### config.mk
export PLATFORM = asap7
export DESIGN_NAME = bus85_trace
export DESIGN_NICKNAME = d
export VERILOG_FILES = /design/src/rtl/bus85_trace.sv
export SDC_FILE = /design/constraint.sdc
export NUM_CORES = 1
export LEC_CHECK = 0
export ABC_AREA = 1
export CAP_MARGIN = 20
export CORE_ASPECT_RATIO = 0.8
export CORE_MARGIN = 2.5
export CORE_UTILIZATION = 45
export CORNER = BC
export CTS_CLUSTER_SIZE = 25
export DETAILED_ROUTE_END_ITERATION = 12
export DONT_BUFFER_PORTS = 1
export PLACE_DENSITY = 0.7
export SLEW_MARGIN = 20
export SYNTH_ARGS = -nofsm -noshare
export SYNTH_HDL_FRONTEND = slang
export SYNTH_SLANG_ARGS = --single-unit
export TNS_END_PERCENT = 30
### constraint.sdc
# times in ps, capacitances in fF
create_clock -name clk -period 240 [get_ports clk]
set_input_delay 12 -clock clk [delete_from_list [all_inputs] [get_ports clk]]
set_output_delay 12 -clock clk [all_outputs]
set_load 5 [all_outputs]
### src/rtl/bus85_trace.sv
// 8085 bus-cycle tracer: rebuilds each machine cycle into {type, address, data} and queues it in a FWFT FIFO.
// Optional bus-idle watchdog is built only when BUS85_WDOG_EN is defined.
module bus85_trace #(
    parameter int unsigned DATASIZE   = 8,
    parameter int unsigned ADDRSIZE   = 16,
    parameter int unsigned DEPTH_LOG2 = 4,
    parameter int unsigned WDOG_MAX   = 4096
) (
    input  logic                               clk,
    input  logic                               rst_,
    input  logic [DATASIZE-1:0]                addrdata,
    input  logic [ADDRSIZE-DATASIZE-1:0]       addr,
    input  logic                               ale,
    input  logic                               rd_,
    input  logic                               wr_,
    input  logic                               iom_,
    input  logic                               s1,
    input  logic                               s0,
    input  logic                               inta_,
    input  logic                               trc_rd,
    output logic [3+ADDRSIZE+DATASIZE-1:0]     trc_data,
    output logic                               trc_empty,
    output logic                               trc_full,
    output logic [7:0]                         trc_ovf,
    output logic                               halted,
    output logic                               timeout
);
    localparam int unsigned HI_W  = ADDRSIZE - DATASIZE;
    localparam int unsigned REC_W = 3 + ADDRSIZE + DATASIZE;
    localparam int unsigned DEPTH = 1 << DEPTH_LOG2;
    localparam int unsigned PTR_W = DEPTH_LOG2 + 1;

    localparam logic [1:0] ST_IDLE = 2'd0;
    localparam logic [1:0] ST_ALE  = 2'd1;
    localparam logic [1:0] ST_ADDR = 2'd2;
    localparam logic [1:0] ST_STRB = 2'd3;

    if (WDOG_MAX < 1) begin : g_bad_wdog
        $error("bus85_trace: WDOG_MAX must be at least 1");
    end

    // Registered copies of the bus pins; the FSM never looks at raw inputs
    logic [DATASIZE-1:0] ad_q;
    logic [HI_W-1:0]     ah_q;
    logic                ale_q, rdn_q, wrn_q, iomn_q, s1_q, s0_q, intan_q;

    always_ff @(posedge clk or negedge rst_) begin
        if (!rst_) begin
            ad_q    <= '0;
            ah_q    <= '0;
            ale_q   <= 1'b0;
            rdn_q   <= 1'b1;
            wrn_q   <= 1'b1;
            iomn_q  <= 1'b1;
            s1_q    <= 1'b0;
            s0_q    <= 1'b0;
            intan_q <= 1'b1;
        end else begin
            ad_q    <= addrdata;
            ah_q    <= addr;
            ale_q   <= ale;
            rdn_q   <= rd_;
            wrn_q   <= wr_;
            iomn_q  <= iom_;
            s1_q    <= s1;
            s0_q    <= s0;
            intan_q <= inta_;
        end
    end

    logic [1:0]          state_q, state_d;
    logic [ADDRSIZE-1:0] cyc_addr_q, cyc_addr_d;
    logic [3:0]          stat_q, stat_d;
    logic [DATASIZE-1:0] cyc_data_q, cyc_data_d;
    logic                inta_seen_q, inta_seen_d;
    logic                commit_c;
    logic                strobe_lo_c;

    assign strobe_lo_c = ~rdn_q | ~wrn_q | ~intan_q;

    // Address is captured on every sampled ALE-high cycle, whichever state the FSM is in
    always_comb begin
        state_d     = state_q;
        cyc_addr_d  = cyc_addr_q;
        stat_d      = stat_q;
        cyc_data_d  = cyc_data_q;
        inta_seen_d = inta_seen_q;
        commit_c    = 1'b0;
        if (ale_q) begin
            cyc_addr_d  = {ah_q, ad_q};
            stat_d      = {iomn_q, s1_q, s0_q, intan_q};
            inta_seen_d = 1'b0;
        end
        case (state_q)
            ST_IDLE: if (ale_q) state_d = ST_ALE;
            ST_ALE:  if (!ale_q) state_d = ST_ADDR;
            ST_ADDR: begin
                if (strobe_lo_c) begin
                    state_d     = ST_STRB;
                    cyc_data_d  = ad_q;
                    inta_seen_d = ~intan_q;
                end else if (ale_q) begin
                    state_d = ST_ALE;
                end
            end
            default: begin
                if (strobe_lo_c && ale_q) begin
                    state_d = ST_ALE;
                end else if (strobe_lo_c) begin
                    cyc_data_d  = ad_q;
                    inta_seen_d = inta_seen_q | ~intan_q;
                end else begin
                    commit_c = 1'b1;
                    state_d  = ale_q ? ST_ALE : ST_IDLE;
                end
            end
        endcase
    end

    always_ff @(posedge clk or negedge rst_) begin
        if (!rst_) begin
            state_q     <= ST_IDLE;
            cyc_addr_q  <= '0;
            stat_q      <= 4'hF;
            cyc_data_q  <= '0;
            inta_seen_q <= 1'b0;
        end else begin
            state_q     <= state_d;
            cyc_addr_q  <= cyc_addr_d;
            stat_q      <= stat_d;
            cyc_data_q  <= cyc_data_d;
            inta_seen_q <= inta_seen_d;
        end
    end

    logic [2:0]       type_c;
    logic [REC_W-1:0] rec_c;

    // stat_q = {iom_, s1, s0, inta_}
    always_comb begin
        type_c = 3'd7;
        if (inta_seen_q || !stat_q[0]) begin
            type_c = 3'd5;
        end else begin
            case (stat_q[3:1])
                3'b010:  type_c = 3'd0;
                3'b001:  type_c = 3'd1;
                3'b110:  type_c = 3'd2;
                3'b101:  type_c = 3'd3;
                3'b011:  type_c = 3'd4;
                default: type_c = 3'd7;
            endcase
        end
    end

    assign rec_c = {type_c, cyc_addr_q, cyc_data_q};

    logic [PTR_W-1:0] wptr_q, wptr_d, rptr_q, rptr_d;
    logic             empty_q, empty_d, full_q, full_d;
    logic [7:0]       ovf_q, ovf_d;
    logic             halted_q, halted_d;
    logic             pop_c, push_c;
    logic [REC_W-1:0] mem_q [DEPTH];

    // A commit into a full FIFO still lands when the head is popped on the same edge
    always_comb begin
        pop_c    = trc_rd & ~empty_q;
        push_c   = commit_c & (~full_q | pop_c);
        wptr_d   = push_c ? wptr_q + PTR_W'(1) : wptr_q;
        rptr_d   = pop_c ? rptr_q + PTR_W'(1) : rptr_q;
        empty_d  = (wptr_d == rptr_d);
        full_d   = (wptr_d[PTR_W-1] != rptr_d[PTR_W-1]) &&
                   (wptr_d[PTR_W-2:0] == rptr_d[PTR_W-2:0]);
        ovf_d    = ovf_q;
        if (commit_c && !push_c && ovf_q != 8'hFF) ovf_d = ovf_q + 8'd1;
        halted_d = halted_q | (commit_c && type_c == 3'd4 && cyc_data_q == DATASIZE'(8'h76));
    end

    always_ff @(posedge clk or negedge rst_) begin
        if (!rst_) begin
            wptr_q   <= '0;
            rptr_q   <= '0;
            empty_q  <= 1'b1;
            full_q   <= 1'b0;
            ovf_q    <= '0;
            halted_q <= 1'b0;
        end else begin
            wptr_q   <= wptr_d;
            rptr_q   <= rptr_d;
            empty_q  <= empty_d;
            full_q   <= full_d;
            ovf_q    <= ovf_d;
            halted_q <= halted_d;
        end
    end

    always_ff @(posedge clk) begin
        if (push_c) mem_q[wptr_q[PTR_W-2:0]] <= rec_c;
    end

    assign trc_data  = mem_q[rptr_q[PTR_W-2:0]];
    assign trc_empty = empty_q;
    assign trc_full  = full_q;
    assign trc_ovf   = ovf_q;
    assign halted    = halted_q;

`ifdef BUS85_WDOG_EN
    localparam int unsigned WDOG_W = $clog2(WDOG_MAX + 1);

    logic [WDOG_W-1:0] wdog_q, wdog_d;
    logic              timeout_q, timeout_d;

    // Idle-cycle counter, cleared by every commit and parked at WDOG_MAX
    always_comb begin
        wdog_d = wdog_q;
        if (commit_c)                          wdog_d = '0;
        else if (wdog_q != WDOG_W'(WDOG_MAX))  wdog_d = wdog_q + WDOG_W'(1);
        timeout_d = timeout_q | (wdog_d == WDOG_W'(WDOG_MAX));
    end

    always_ff @(posedge clk or negedge rst_) begin
        if (!rst_) begin
            wdog_q    <= '0;
            timeout_q <= 1'b0;
        end else begin
            wdog_q    <= wdog_d;
            timeout_q <= timeout_d;
        end
    end

    assign timeout = timeout_q;
`else
    assign timeout = 1'b0;
`endif

endmodule

### asap7_excerpts/config.mk
# From asap7/config.mk (excerpt)
# A value set with ?= is a default, which the design's own settings replace.
export DONT_USE_CELLS          = *x1p*_ASAP7* *xp*_ASAP7*
export DONT_USE_CELLS          += SDF* ICG*
export MIN_ROUTING_LAYER       ?= M2
export MIN_CLK_ROUTING_LAYER   ?= M4
export MAX_ROUTING_LAYER       ?= M7
### asap7_excerpts/tech.lef
# From asap7/lef/asap7_tech_1x_201209.lef (excerpt)
LAYER M1
  TYPE ROUTING ;
  DIRECTION VERTICAL ;
  PITCH 0.036 ;
  WIDTH 0.018 ;
END M1
LAYER M2
  TYPE ROUTING ;
  DIRECTION HORIZONTAL ;
  WIDTH 0.018 ;
  PITCH 0.045 0.036 ;
END M2
LAYER M3
  TYPE ROUTING ;
  DIRECTION VERTICAL ;
  PITCH 0.036 ;
  WIDTH 0.018 ;
END M3
LAYER M4
  TYPE ROUTING ;
  DIRECTION HORIZONTAL ;
  PITCH 0.048 ;
  WIDTH 0.024 ;
END M4
LAYER M5
  TYPE ROUTING ;
  DIRECTION VERTICAL ;
  PITCH 0.048 ;
  WIDTH 0.024 ;
END M5
LAYER M6
  TYPE ROUTING ;
  DIRECTION HORIZONTAL ;
  PITCH 0.064 ;
  WIDTH 0.032 ;
END M6
LAYER M7
  TYPE ROUTING ;
  DIRECTION VERTICAL ;
  PITCH 0.064 ;
  WIDTH 0.032 ;
  TYPE ROUTING ;
  DIRECTION VERTICAL ;
END M7
# From asap7/lef/asap7sc7p5t_28_R_1x_220121a.lef (excerpt)
SITE asap7sc7p5t
  CLASS CORE ;
  SIZE 0.054 BY 0.270 ;
END asap7sc7p5t
### asap7_excerpts/setRC.tcl
# From asap7/setRC.tcl (excerpt)
# kohm/um and fF/um, for estimates until the routed wires are extracted.
set_layer_rc -layer M2 -resistance 4.62311E-02 -capacitance 1.84542E-01
set_layer_rc -layer M3 -resistance 3.63251E-02 -capacitance 1.53955E-01
set_layer_rc -layer M4 -resistance 2.03083E-02 -capacitance 1.89434E-01
set_layer_rc -layer M5 -resistance 1.93005E-02 -capacitance 1.71593E-01
set_layer_rc -layer M6 -resistance 1.18619E-02 -capacitance 1.76146E-01
set_layer_rc -layer M7 -resistance 1.25311E-02 -capacitance 1.47030E-01
set_wire_rc -signal -resistance 3.23151E-02 -capacitance 1.73323E-01
set_wire_rc -clock -resistance 5.13971E-02 -capacitance 1.44549E-01
### asap7_excerpts/cells.lib
/* Parts of the Liberty data used for synthesis and timing (excerpt, values as in the source).
   Cells: for some kinds of gate, the type with the most total area after synthesis of the first
   run. Some cells of the worst setup path after synthesis of the first run are included. Some of
   that path's arcs have their delay table, with only the index points near the path's slews and
   loads. All files have the units and conditions of the first. Other cells, attributes and tables
   are omitted. */
/* asap7/lib/NLDM/asap7sc7p5t_AO_RVT_FF_nldm_211120.lib.gz */
library (asap7sc7p5t_AO_RVT_FF_nldm_211120) {
  delay_model : table_lookup;
  capacitive_load_unit (1,ff);
  leakage_power_unit : "1pW";
  time_unit : "1ps";
  voltage_unit : "1V";
  input_threshold_pct_fall : 50;
  input_threshold_pct_rise : 50;
  nom_temperature : 0;
  nom_voltage : 0.77;
  output_threshold_pct_fall : 50;
  output_threshold_pct_rise : 50;
  slew_lower_threshold_pct_fall : 10;
  slew_lower_threshold_pct_rise : 10;
  slew_upper_threshold_pct_fall : 90;
  slew_upper_threshold_pct_rise : 90;
  operating_conditions (PVT_0P77V_0C) {
    process : 1;
    temperature : 0;
    voltage : 0.77;
  }
  lu_table_template (delay_template_7x7_x1) {
    variable_1 : input_net_transition;
    variable_2 : total_output_net_capacitance;
  }
  cell (AO21x1_ASAP7_75t_R) {
    area : 0.08748;
    leakage_power () {
      value : 82.0151;
    }
    pin (Y) {
      direction : output;
      function : "(A1 * A2) + (B)";
    }
    pin (A1) {
      direction : input;
      capacitance : 0.620008;
    }
    pin (A2) {
      direction : input;
      capacitance : 0.634173;
    }
    pin (B) {
      direction : input;
      capacitance : 0.634463;
    }
  }
  cell (AOI21x1_ASAP7_75t_R) {
    area : 0.11664;
    pin (Y) {
      direction : output;
      function : "(!A1 * !B) + (!A2 * !B)";
      timing () {
        related_pin : "A2";
        timing_sense : negative_unate;
        timing_type : combinational;
        cell_rise (delay_template_7x7_x1) {
          index_1 ("20, 40");
          index_2 ("5.76, 11.52, 23.04");
          values ( \
            "24.143, 38.7732, 67.8957", \
            "28.7235, 43.594, 72.5818" \
          );
        }
      }
    }
    pin (A1) {
      direction : input;
      capacitance : 1.23979;
    }
    pin (A2) {
      direction : input;
      capacitance : 1.08977;
    }
    pin (B) {
      direction : input;
      capacitance : 1.24162;
    }
  }
}
/* asap7/lib/NLDM/asap7sc7p5t_INVBUF_RVT_FF_nldm_220122.lib.gz */
library (asap7sc7p5t_INVBUF_RVT_FF_nldm_211120) {
  lu_table_template (delay_template_7x7_x1) {
    variable_1 : input_net_transition;
    variable_2 : total_output_net_capacitance;
  }
  cell (BUFx6f_ASAP7_75t_R) {
    area : 0.1458;
    pin (Y) {
      direction : output;
      function : "A";
      timing () {
        related_pin : "A";
        timing_sense : positive_unate;
        timing_type : combinational;
        cell_fall (delay_template_7x7_x1) {
          index_1 ("5, 10, 20, 40");
          index_2 ("2.88, 5.76, 11.52");
          values ( \
            "11.6621, 13.293, 16.0337", \
            "13.3651, 14.9841, 17.745", \
            "16.4406, 18.0847, 20.795", \
            "20.8547, 22.59, 25.426" \
          );
        }
      }
    }
    pin (A) {
      direction : input;
      capacitance : 1.33316;
    }
  }
}
/* asap7/lib/NLDM/asap7sc7p5t_OA_RVT_FF_nldm_211120.lib.gz */
library (asap7sc7p5t_OA_RVT_FF_nldm_211120) {
  cell (OA21x2_ASAP7_75t_R) {
    area : 0.10206;
    leakage_power () {
      value : 118.393;
    }
    pin (Y) {
      direction : output;
      function : "(A1 * B) + (A2 * B)";
    }
    pin (A1) {
      direction : input;
      capacitance : 0.618357;
    }
    pin (A2) {
      direction : input;
      capacitance : 0.64849;
    }
    pin (B) {
      direction : input;
      capacitance : 0.636321;
    }
  }
}
/* asap7/lib/NLDM/asap7sc7p5t_SIMPLE_RVT_FF_nldm_211120.lib.gz */
library (asap7sc7p5t_SIMPLE_RVT_FF_nldm_250407) {
  lu_table_template (delay_template_7x7) {
    variable_1 : input_net_transition;
    variable_2 : total_output_net_capacitance;
  }
  cell (AND3x1_ASAP7_75t_R) {
    area : 0.08748;
    pin (Y) {
      direction : output;
      function : "(A * B * C)";
      timing () {
        related_pin : "A";
        timing_sense : positive_unate;
        timing_type : combinational;
        cell_fall (delay_template_7x7) {
          index_1 ("10, 20, 40");
          index_2 ("0.72, 1.44");
          values ( \
            "11.8677, 13.7837", \
            "14.2767, 16.2625", \
            "17.5378, 19.602" \
          );
        }
      }
    }
    pin (A) {
      direction : input;
      capacitance : 0.653322;
    }
    pin (B) {
      direction : input;
      capacitance : 0.612447;
    }
    pin (C) {
      direction : input;
      capacitance : 0.645417;
    }
  }
  cell (NOR2x1_ASAP7_75t_R) {
    area : 0.08748;
    cell_leakage_power : 45.8729;
    leakage_power () {
      value : 45.8729;
    }
    pin (Y) {
      direction : output;
      function : "(!A * !B)";
      timing () {
        related_pin : "B";
        timing_sense : negative_unate;
        timing_type : combinational;
        cell_rise (delay_template_7x7) {
          index_1 ("5, 10, 20");
          index_2 ("0.72, 1.44, 2.88");
          values ( \
            "5.97304, 7.93538, 11.7201", \
            "7.35075, 9.4301, 13.2457", \
            "9.11875, 11.9025, 16.3684" \
          );
        }
      }
    }
    pin (A) {
      direction : input;
      capacitance : 1.08944;
    }
    pin (B) {
      direction : input;
      capacitance : 1.10419;
    }
  }
}
/* asap7/lib/NLDM/asap7sc7p5t_SEQ_RVT_FF_nldm_220123.lib */
library (asap7sc7p5t_SEQ_RVT_FF_nldm_220123) {
  lu_table_template (delay_template_7x7) {
    variable_1 : input_net_transition;
    variable_2 : total_output_net_capacitance;
  }
  cell (DFFASRHQNx1_ASAP7_75t_R) {
    area : 0.37908;
    pin (QN) {
      direction : output;
      function : "IQN";
      timing () {
        related_pin : "CLK";
        timing_sense : non_unate;
        timing_type : rising_edge;
        cell_fall (delay_template_7x7) {
          index_1 ("5, 10");
          index_2 ("2.88, 5.76");
          values ( \
            "46.7566, 56.3899", \
            "48.2945, 57.9249" \
          );
        }
      }
    }
    pin (CLK) {
      direction : input;
      capacitance : 0.503152;
    }
    pin (D) {
      direction : input;
      capacitance : 0.623429;
    }
    pin (RESETN) {
      direction : input;
      capacitance : 0.802909;
    }
    pin (SETN) {
      direction : input;
      capacitance : 1.16446;
    }
    ff (IQN,IQNN) {
      clear : "!SETN";
      clocked_on : "CLK";
      next_state : "!D";
      preset : "!RESETN";
    }
  }
  cell (DFFHQNx1_ASAP7_75t_R) {
    area : 0.2916;
    leakage_power () {
      value : 150.698;
    }
    pin (QN) {
      direction : output;
      function : "IQN";
    }
    pin (CLK) {
      direction : input;
      capacitance : 0.52201;
    }
    pin (D) {
      direction : input;
      capacitance : 0.62135;
    }
    ff (IQN,IQNN) {
      clocked_on : "CLK";
      next_state : "!D";
    }
  }
}
# Cells and area after synthesis of the first run, for the excerpt's cell types
[synth_cell_usage]
columns = ["cell_type", "n", "total_area_um2"]
rows = [
  ["DFFHQNx1", 432, 125.971],
  ["AO21x1", 555, 48.551],
  ["DFFASRHQNx1", 75, 28.431],
  ["NOR2x1", 291, 25.457],
  ["OA21x2", 243, 24.801],
  ["AOI21x1", 79, 9.215],
  ["AND3x1", 34, 2.974],
  ["BUFx6f", 3, 0.437],
  ["types not in the excerpt (29)", 846, 69.109],
  ["all cells", 2558, 334.946],
]

# Cell delays on the worst setup path before layout of the first run
# No wires, ideal clock.
[synth_path_start]
kind = "reg-to-reg"
launch_clock_arrival_ps = 0.0
[synth_arcs]
columns = ["cell_type", "arc", "edge_in_out", "in_slew_ps", "fanout", "load_fF", "cell_delay_ps"]
rows = [
  ["DFFASRHQNx1", "CLK->QN", "rise->fall", 0.0, 4, 2.98, 45.6],
  ["AOI21x1", "A2->Y", "fall->rise", 27.3, 6, 7.79, 31.0],
  ["NOR3x2", "C->Y", "rise->fall", 51.1, 8, 6.82, 29.3],
  ["AND3x1", "A->Y", "fall->fall", 34.0, 1, 1.33, 18.3],
  ["BUFx6f", "A->Y", "fall->fall", 9.6, 4, 7.77, 15.8],
  ["NAND2x2", "B->Y", "fall->rise", 10.0, 10, 13.79, 24.9],
  ["INVx6", "A->Y", "rise->fall", 53.2, 9, 11.87, 16.5],
  ["BUFx6f", "A->Y", "fall->fall", 21.3, 10, 7.28, 19.1],
  ["NOR2x1", "B->Y", "fall->rise", 10.0, 1, 0.63, 7.1],
  ["AO21x2", "B->Y", "rise->rise", 9.3, 1, 0.62, 11.9],
]
[synth_capture]
arrival_time_ps = 219.4
t_required_ps = 225.0
slack_ps = 5.6

==> flow_metrics.env, run 1 <==
export IMPL_max_vdd_ir_drop_v=0.01197
export IMPL_cp_arrival_ps=288
export IMPL_synthArstFlopShare_pct=14.79
export IMPL_die_h_um=29.40
export IMPL_synth_top_area_cell="DFFHQNx1"
export IMPL_drive_gt1_share_pct=24.95
export IMPL_die_w_um=35.50
export IMPL_first_pass_iters=6
export IMPL_fillCellCount=3382
export IMPL_power_leakage_nw=235.2
export IMPL_crit_required_ps=228
export IMPL_layout_nets=2823
export IMPL_syn2layout_area_growth_pct=11.89
export IMPL_grt_pass1_wl_um=11880
export IMPL_fin_crit_sh_pct=124.9
export IMPL_hold_viol_final=0
export IMPL_place_gp_congestion=0.5701
export IMPL_maxCapViolations=0
export IMPL_io_pin_count=65
export IMPL_drt_total_wl_um=7978
export IMPL_worstSetupPathType="reg -> out"
export IMPL_clk_pin_slew_ps=19
export IMPL_syn_area_per_cell_um2=0.1309
export IMPL_ys_types=37
export IMPL_antenna_left=0
export IMPL_vias=23360
export IMPL_max_slew_margin_rel_pct=33.13
export IMPL_report_final_slew_viol_count=0
export IMPL_ys_seq_elements=507
export IMPL_synth_commonest_cells="AO21x1 (555), DFFHQNx1 (432), NOR2x1 (291), NAND2x1 (283), OA21x2 (243)"
export IMPL_skew_ps=11.63
export IMPL_yosysMostFrequentCell="AO21x1"
export IMPL_status="finished with violations"
export IMPL_start_kind="flip-flop"
export IMPL_dpl_instance_area_um2=346.1
export IMPL_antenna_cells=0
export IMPL_syn_area_um2=334.9
export IMPL_synth_ff_type="DFFHQNx1"
export IMPL_regArea_um2=154.4
export IMPL_rsz0062_at_grt="yes"
export IMPL_hold_path_class="in -> reg"
export IMPL_p_per_area_nw_per_um2=33460
export IMPL_dieArea_um2=1044
export IMPL_core_um2=731.9
export IMPL_cts_root_buf="BUFx8"
export IMPL_vias_per_cell=7.692
export IMPL_grt_overflow_total=0
export IMPL_h_tree_depth=1
export IMPL_drt_first_iter_violations=523
export IMPL_grt_pass1_vias=20950
export IMPL_grt_max_degree=75
export IMPL_clock_latency_ps=78
export IMPL_cp_max_fo=20
export IMPL_clock_sinks=507
export IMPL_dp_hpwl_um=5043
export IMPL_multiInputGateArea_um2=156.4
export IMPL_synth_top_cell_area_share_pct=37.61
export IMPL_routedWlPerCell_um=2.627
export IMPL_cts_tree="done"
export IMPL_synth_cells=2558
export IMPL_layout_min_cycle_time_ps=299.8
export IMPL_setup_violations=27
export IMPL_crit_path_end_kind="primary output"
export IMPL_worst_pin_slew_ps=214.0
export IMPL_start_util_pct=45.77
export IMPL_row_count=89
export IMPL_yosysSeqAreaShare_pct=46.10
export IMPL_track_usage_pct=8.837
export IMPL_io_buffers=0
export IMPL_cts_buffer_depth=3
export IMPL_synth_warnings=1
export IMPL_final_cell_area_um2=374.8
export IMPL_fin_util_pct=51.21
export IMPL_drc=0
export IMPL_fmax_mhz=3336
export IMPL_failed_checks="negative setup slack"
export IMPL_synthTopCellsByArea="DFFHQNx1 (38%), AO21x1 (14%), DFFASRHQNx1 (8.5%)"
export IMPL_numCtsBuffers=25
export IMPL_worst_slack_ps=-59.77
==> routing by layer <==
| layer | track usage (%) | vias to the layer above | wire length (um) | part of all wire (%) |
|---|---|---|---|---|
| M1 | - | 8746 | - | - |
| M2 | 21.68 | 12970 | 3010 | 38 |
| M3 | 18.17 | 1516 | 3828 | 48 |
| M4 | 1.733 | 130 | 989 | 12 |
| M5 | 1.056 | 2 | 150 | 1.9 |
| M6 | 0 | 0 | 0 | 0 |
| M7 | 0 | - | 0 | 0 |
==> critical path: stages (launching register included) <==
cell and delay [ps]:
DFFASRHQNx1 44, BUFx6f 21, INVx6 10, NOR2x2 14, BUFx10 22, AOI22x1 24, AO21x1 17, AO21x1 18
NAND2x2 12
==> registers in the layout, indices dropped and copies added, names as in the netlist, 2 cells and up <==
| register | cells |
|---|---|
| cyc_data_q | 8 |
| cyc_addr_q | 16 |
| rptr_q | 5 |
| stat_q | 4 |
| state_q | 2 |
| wptr_q | 5 |
| ah_q | 8 |
| mem_q | 432 |
| trc_ovf | 8 |
| ad_q | 8 |
==> area by class of cell <==
cell class | count | share of cell area, %
sequential | 507 | 41.20
inverter | 216 | 2.591
tie | 76 | 0.8870
multi-input combinational | 1635 | 41.73
clock inverter | 4 | 0.1556
tap | 223 | 1.735
timing repair buffer | 336 | 9.189
clock buffer | 40 | 2.513
==> stage by stage <==
| stage | setup TNS, ps | worst slack, ps | hold WS, ps | std cells | total power [mW] |
|---|---|---|---|---|---|
| 6_report | -1432 | -59.77 | 6.036 | 3037 | 12.54 |
| 5_1_grt | -1734 | -69.41 | 2.367 | 3037 | 12.87 |
| 4_1_cts | -1406 | -56.82 | 1.435 | 3034 | 12.39 |
| 3_5_place_dp | 0 | 3.156 | 2.118 | 2801 | 9.901 |
| 3_3_place_gp | 0 | 4.509 | 2.115 | 2801 | 9.867 |
| 2_1_floorplan | 0 | 5.586 | -13.79 | 2632 | 8.832 |
==> what timing repair did <==
item / in CTS / in global routing
hold endpoints to repair: 113 / 0
setup endpoints to repair: 27 / 91
hold buffers: 178 / 0
cloned: 5 / 3
setup buffers: 6 / 0
pin swaps: 17 / 44
==> final timing paths <==
kind | start | endpoint | slack (ps) | cells after the start
worst max register to register | wrn_q$_DFF_PN1_ | mem_q[7][7]$_DFFE_PP_ | 6 | 9
worst max-delay path | rptr_q[0]$_DFF_PN0_ | trc_data[14] | -60 | 8
max in group asynchronous | rst_ | iomn_q$_DFF_PN1_ | 114 | 7
worst min register to register | s1_q$_DFF_PN0_ | stat_q[2]$_DFFE_PN1P_ | 38 | 1
worst min-delay path | trc_rd | wptr_q[1]$_DFF_PN0_ | 6 | 6
min in group asynchronous | rst_ | ad_q[6]$_DFF_PN0_ | 17 | 7
==> where the power goes <==
| group | switching [mW] | internal, mW |
|---|---|---|
| clock | 1.11 | 1.09 |
| sequential | 0.347 | 3.95 |
| combinational | 3.24 | 2.80 |
| total | 4.70 | 7.84 |
==> placed cells by master (no fill, tap or decap), types with 4 or more instances in the layout <==
cell type	netlist	final
AND3x2	1	4
AND3x1	34	31
BUFx4f	5	9
DFFASRHQNx1	75	75
AOI22x1	38	38
XOR2x2	11	11
NOR2x1	291	289
BUFx2	163	183
TIEHIx1	1	75
AOI21x1	79	79
DFFHQNx1	432	432
BUFx8	0	7
NAND3x1	5	5
NOR3x1	4	4
OAI21x1	46	46
AND2x2	8	8
BUFx6f	3	60
INVx1	213	209
NAND2x2	13	26
BUFx16f	0	26
AO21x2	12	16
OA21x2	243	243
BUFx10	0	4
BUFx12f	1	9
NAND2x1	283	270
NOR2x2	2	4
AO21x1	555	551
BUFx3	25	72
==> logic make-up (layout without fill, tap and decap cells) <==
group	count (synthesis)	count (layout)	share of synthesized area [%]
AO/OA/AOI/OAI	974	974	28.31
AND/OR/NAND/NOR	649	649	17.52
flip-flops	507	507	46.10
buffers and inverters	414	596	7.474
XOR/XNOR	12	12	0.5746
other	2	76	0.02612
(Power assumes the default switching activity.)
==> run 2: changes to the inputs <==
--- a/config.mk
+++ b/config.mk
@@ -9,12 +9,13 @@
 export CAP_MARGIN = 20
 export CORE_ASPECT_RATIO = 0.8
 export CORE_MARGIN = 2.5
-export CORE_UTILIZATION = 45
+export CORE_UTILIZATION = 55
 export CORNER = BC
 export CTS_CLUSTER_SIZE = 25
 export DETAILED_ROUTE_END_ITERATION = 12
 export DONT_BUFFER_PORTS = 1
-export PLACE_DENSITY = 0.7
+export PLACE_DENSITY = 0.79
+export REMOVE_ABC_BUFFERS = 1
 export SLEW_MARGIN = 20
 export SYNTH_ARGS = -nofsm -noshare
 export SYNTH_HDL_FRONTEND = slang
==> constraint.sdc (replaced) <==
# times in ps, capacitances in fF
create_clock -name clk -period 390 [get_ports clk]
set_input_delay 19.5 -clock clk [delete_from_list [all_inputs] [get_ports clk]]
set_output_delay 19.5 -clock clk [all_outputs]
set_load 5 [all_outputs]
==> run 2 against run 1 <==
  * The run now ends clean
  * Sequential share of layout area rose by 1.8 points
  * Clock-buffer cell count rose by 2
  * First-iteration DRC count fell by 9.0%
  * Largest power group unchanged
  * Clock power fell by 38%
==> flow_metrics.env, run 2 (synthesis gave the netlist of run 1 again) <==
export IMPL_status="completed"
export IMPL_largest_reg_flops=432
export IMPL_io_pin_count=65
export IMPL_mostFrequentLayoutCells="AO21x1 (555), DFFHQNx1 (432), NOR2x1 (289), NAND2x1 (283), OA21x2 (243)"
export IMPL_h_tree_depth=1
export IMPL_r2r_start="rptr_q[0]$_DFF_PN0_"
export IMPL_maxCapViolations=0
export IMPL_die_w_um=32.59
export IMPL_crit_required_ps=371
export IMPL_dp_hpwl_um=4307
export IMPL_finalSetupTns_ps=0
export IMPL_slowest_delay_ps=59
export IMPL_crit_slowest_cell="DFFASRHQNx1"
export IMPL_drt_first_iter_violations=476
export IMPL_hp_start="addrdata[7]"
export IMPL_layout_min_cycle_time_ps=383.0
export IMPL_hold_path_class="in -> reg"
export IMPL_cts_setup_buffers=0
export IMPL_report_final_slew_viol_count=0
export IMPL_core_um2=602.3
export IMPL_row_count=81
export IMPL_cp_arrival_ps=363
export IMPL_max_slew_margin_rel_pct=47.84
export IMPL_grt_pass1_vias=20590
export IMPL_final_common_cell="AO21x1"
export IMPL_numCtsBuffers=25
export IMPL_start_util_pct=55.61
export IMPL_dpl_instance_area_um2=336.2
export IMPL_grt_pass1_wl_um=11180
export IMPL_track_usage_pct=9.646
export IMPL_antenna_cells=0
export IMPL_vias=22740
export IMPL_fin_crit_sh_pct=98.20
export IMPL_cts_tree="done"
export IMPL_layout_nets=2717
export IMPL_drive_gt1_share_pct=21.30
export IMPL_rsz0062_at_grt="no"
export IMPL_first_pass_iters=4
export IMPL_max_vdd_ir_drop_v=0.007025
export IMPL_grt_max_degree=111
export IMPL_drt_total_wl_um=7295
export IMPL_worst_pin_slew_ps=166.9
export IMPL_critPathBufInv=4
export IMPL_antenna_left=0
export IMPL_hold_viol_final=0
export IMPL_crit_family="buffers and inverters"
export IMPL_cts_root_buf="BUFx8"
export IMPL_worstSetupPathType="reg -> out"
export IMPL_dieArea_um2=882.3
export IMPL_clock_sinks=507
export IMPL_die_h_um=27.07
export IMPL_clock_latency_ps=78
export IMPL_grt_overflow_total=0
export IMPL_cpMostUsedCell="AO21x1"
export IMPL_start_kind="flip-flop"
export IMPL_setup_violations=0
export IMPL_routedWlPerCell_um=2.505
export IMPL_cp_max_fo=38
export IMPL_p_per_area_nw_per_um2=20320
export IMPL_fmax_mhz=2611
export IMPL_drc=0
export IMPL_place_gp_congestion=0.5624
export IMPL_crit_path_end_kind="primary output"
export IMPL_cts_buffer_depth=3
export IMPL_power_leakage_nw=217.0
export IMPL_path_cells="BUFx3 -> INVx2 -> NOR2x2 -> BUFx4 -> AOI22x1 -> AO21x1 -> AO21x1 -> NAND2x1 -> BUFx6f"
export IMPL_skew_ps=12.29
export IMPL_io_buffers=0
export IMPL_vias_per_cell=7.810
export IMPL_final_cell_area_um2=359.2
export IMPL_clk_pin_slew_ps=29
export IMPL_syn2layout_area_growth_pct=7.248
export IMPL_crit_path_start="rptr_q[0]$_DFF_PN0_"
## run 2: per-layer routing
layer / global-route usage (%) / share of wire, % / routed length [um] / vias to the layer above
M1: - / - / - / 8535
M2: 23.99 / 37 / 2698 / 12520
M3: 19.65 / 48 / 3487 / 1594
M4: 2.095 / 14 / 1000 / 98
M5: 0.9602 / 1.5 / 109 / 0
M6: 0 / 0 / 0 / 0
M7: 0 / 0 / 0 / -
## run 2: repair_timing
action	CTS	global route
hold buffers	172	0
endpoints found under the setup margin	0	1
endpoints found under the hold margin	111	0
## run 2: worst register-to-register path, delay by kind of cell (launching register included)
kind | cells | stage delay, ps
and+or+nand+nor | 4 | 89
DFF | 1 | 59
AOI/OAI and AO/OA | 2 | 20
buffers and inverters | 6 | 142
## run 2: report_power, final
| group | internal [mW] | total, mW | switching, mW |
|---|---|---|---|
| registers | 2.43 | 2.65 | 0.221 |
| clock network | 0.693 | 1.36 | 0.669 |
| logic | 1.45 | 3.29 | 1.83 |
## run 2: cell type report
| type | instances | area (um^2) |
|---|---|---|
| Fill cell | 2924 | 243.1 |
| Multi-Input combinational cell | 1635 | 155.5 |
| Sequential cell | 507 | 154.4 |
| Timing Repair Buffer | 230 | 20.11 |
| Clock buffer | 42 | 9.798 |
| Inverter | 216 | 9.637 |
| Tap cell | 203 | 5.919 |
| Tie cell | 76 | 3.324 |
| Clock inverter | 3 | 0.4957 |
## run 2: through the flow
step	power, mW	hold slack, ps	instances	util, %	worst slack (ps)
after CTS	7.298	0.001880	2912	59.64	11.47
after floorplan	5.645	-6.292	2434	-	-726.3
after detailed placement	5.939	9.619	2695	55.81	92.62
after global placement	5.914	9.615	2695	55.81	98.27
after global routing	7.499	2.010	2912	59.64	5.264
final	7.298	4.062	2912	59.64	7.031
## run 2: path summary, 6_finish.rpt
path,end,slack [ps],cells after the start
max,trc_data[10],7,9
min,ad_q[7]$_DFF_PN0_,4,6
max reg2reg,trc_full$_DFF_PN0_,59,12
min reg2reg,stat_q[2]$_DFFE_PN1P_,35,1
max in group asynchronous,trc_empty$_DFF_PN1_,300,6
min in group asynchronous,ah_q[5]$_DFF_PN0_,9,6
==> run 3: changes to the inputs <==
--- a/config.mk
+++ b/config.mk
@@ -9,12 +9,13 @@
 export CAP_MARGIN = 20
 export CORE_ASPECT_RATIO = 0.8
 export CORE_MARGIN = 2.5
-export CORE_UTILIZATION = 55
+export CORE_UTILIZATION = 35
 export CORNER = BC
+export CTS_BUF_LIST = BUFx4_ASAP7_75t_R BUFx8_ASAP7_75t_R BUFx16f_ASAP7_75t_R
 export CTS_CLUSTER_SIZE = 25
 export DETAILED_ROUTE_END_ITERATION = 12
 export DONT_BUFFER_PORTS = 1
-export PLACE_DENSITY = 0.79
+export PLACE_DENSITY = 0.57
 export REMOVE_ABC_BUFFERS = 1
 export SLEW_MARGIN = 20
 export SYNTH_ARGS = -nofsm -noshare
==> constraint.sdc (replaced) <==
# times in ps, capacitances in fF
create_clock -name clk -period 390 [get_ports clk]
set_input_delay 39 -clock clk [delete_from_list [all_inputs] [get_ports clk]]
set_output_delay 39 -clock clk [all_outputs]
set_load 5 [all_outputs]
==> run 3 against run 2 <==
  * Sequential power about the same
  * Critical path depth did not move
  * Worst setup slack better by 7.6 ps
  * Routed wire length grew 12%
  * Non-clock buffer count is 28 lower
  * Maximum frequency up 2.0%
  * Combinational power is 2% higher
  * Clock power rose by 4%
  * Die area up 47%
  * Clock-buffer cell count is 5 lower
  * Sequential share of layout area hardly changed
  * Final cell count up 0.86%
  * Highest routed layer unchanged
==> flow_metrics.env, run 3 (synthesis gave the netlist of run 1 again) <==
export IMPL_crit_required_ps=351
export IMPL_cts_tree="done"
export IMPL_routedWlPerCell_um=2.792
export IMPL_setup_violations=0
export IMPL_fin_util_pct=38.15
export IMPL_hold_viol_final=0
export IMPL_grt_pass1_vias=19650
export IMPL_grt_pass1_wl_um=11950
export IMPL_worst_pin_slew_ps=227.2
export IMPL_fillCellCount=4301
export IMPL_track_usage_pct=7.324
export IMPL_syn2layout_area_growth_pct=7.182
export IMPL_layout_min_cycle_time_ps=375.3
export IMPL_fin_crit_sh_pct=96.24
export IMPL_final_common_cell="AO21x1"
export IMPL_crit_slowest_cell="DFFASRHQNx1"
export IMPL_layout_nets=2690
export IMPL_mostFrequentLayoutCells="AO21x1 (555), DFFHQNx1 (432), NOR2x1 (289), NAND2x1 (283), OA21x2 (243)"
export IMPL_cts_buffer_depth=3
export IMPL_numCtsBuffers=26
export IMPL_grt_max_degree=111
export IMPL_hold_path_class="in -> reg"
export IMPL_power_leakage_nw=216.4
export IMPL_worstSetupPathType="reg -> out"
export IMPL_dp_hpwl_um=4791
export IMPL_first_pass_iters=4
export IMPL_wl_m3_um=3700
export IMPL_slowest_delay_ps=52
export IMPL_crit_path_end_kind="primary output"
export IMPL_max_vdd_ir_drop_v=0.006527
export IMPL_maxCapViolations=0
export IMPL_drc=0
export IMPL_p_per_area_nw_per_um2=20730
export IMPL_grt_overflow_total=0
export IMPL_clk_pin_slew_ps=17
export IMPL_core_um2=941.0
export IMPL_clock_sinks=507
export IMPL_die_h_um=32.67
export IMPL_antenna_cells=0
export IMPL_place_gp_congestion=0.5380
export IMPL_row_count=101
export IMPL_report_final_slew_viol_count=0
export IMPL_start_util_pct=35.60
export IMPL_clock_latency_ps=79
export IMPL_max_slew_margin_rel_pct=29.00
export IMPL_drive_gt1_share_pct=20.53
export IMPL_final_cell_area_um2=359.0
export IMPL_wl_m4_um=833
export IMPL_die_w_um=39.59
export IMPL_cts_root_buf="BUFx8"
export IMPL_rsz0062_at_grt="no"
export IMPL_path_cells="BUFx3 -> NOR2x2 -> BUFx6f -> BUFx6f -> AOI22x1 -> AO21x1 -> AO21x1 -> NAND2x1 -> BUFx6f"
export IMPL_largest_reg_flops=432
export IMPL_drt_m2_wl_um=3574
export IMPL_r2r_cells=10
export IMPL_h_tree_depth=1
export IMPL_multiInputGateArea_um2=155.5
export IMPL_fmax_mhz=2664
export IMPL_io_pin_count=65
export IMPL_cpMostUsedCell="BUFx6f"
export IMPL_r2r_setup_slack_ps=79
export IMPL_dpl_instance_area_um2=338.4
export IMPL_start_kind="flip-flop"
export IMPL_drt_total_wl_um=8200
export IMPL_skew_ps=9.633
export IMPL_hold_path_depth=5
export IMPL_io_buffers=0
export IMPL_holdWs_ps=6.357
export IMPL_drt_first_iter_violations=395
export IMPL_vias=22780
export IMPL_dieArea_um2=1293
export IMPL_regArea_um2=154.4
export IMPL_vias_per_cell=7.756
export IMPL_cp_max_fo=34
export IMPL_cp_arrival_ps=336
export IMPL_status="completed"
export IMPL_antenna_left=0
==> run 3: changes by cell type in the layout (fill, tap and decap cells not counted), sizes merged <==
cell | before | now
BUF | 272 | 239
INV | 218 | 226
==> run 3: final cells by class <==
class | instances | area share [%]
multi-input combinational | 1635 | 43.33
inverter | 216 | 2.684
clock buffer | 37 | 2.697
tie | 76 | 0.9260
sequential | 507 | 43.01
timing repair buffer | 202 | 5.028
tap | 253 | 2.055
clock inverter | 11 | 0.2762
==> run 3: metrics by stage <==
stage                     setup WS, ps  instances  TNS, ps  total power [mW]
after detailed placement         78.53       2756        0             6.036
after global routing             3.042       2937        0             7.676
after CTS                        4.046       2929        0             7.439
final                            14.66       2937        0             7.443
after global placement           83.42       2756        0             6.029
after floorplan                 -745.8       2434   -22816             5.645
==> run 3: power by group <==
group          internal (mW)  leakage [nW]  switching, mW
combinational           1.49           138           1.88
clock                  0.707          10.0          0.709
sequential              2.43          68.3          0.223
total                   4.63           216           2.81
==> run 3: critical path: cells and delay by family (launching register included) <==
family	cells	cell delay, ps
and+or+nand+nor	2	28
buffers and inverters	4	97
AOI/OAI and AO/OA	3	54
DFF	1	52
==> run 3: repair_timing <==
action,CTS,global route
hold buffers,125,0
hold endpoints to repair,103,0
setup endpoints to repair,0,12
setup buffers,0,8
==> run 3: worst paths after layout <==
check                                     from                        end
min reg2reg                     s1_q$_DFF_PN0_      stat_q[2]$_DFFE_PN1P_
max in group asynchronous                 rst_  cyc_addr_q[0]$_DFFE_PN0P_
min                                    addr[7]          ah_q[7]$_DFF_PN0_
max reg2reg                rptr_q[0]$_DFF_PN0_         trc_full$_DFF_PN0_
max                        rptr_q[0]$_DFF_PN0_                trc_data[3]
min in group asynchronous                 rst_          ad_q[6]$_DFF_PN0_
==> run 3: layer usage <==
layer	share of wire (%)	global-route usage, %
M2	44	19.26
M3	45	13.86
M4	10	1.912
M5	1.1	0.5846
M6	0	0
M7	0	0
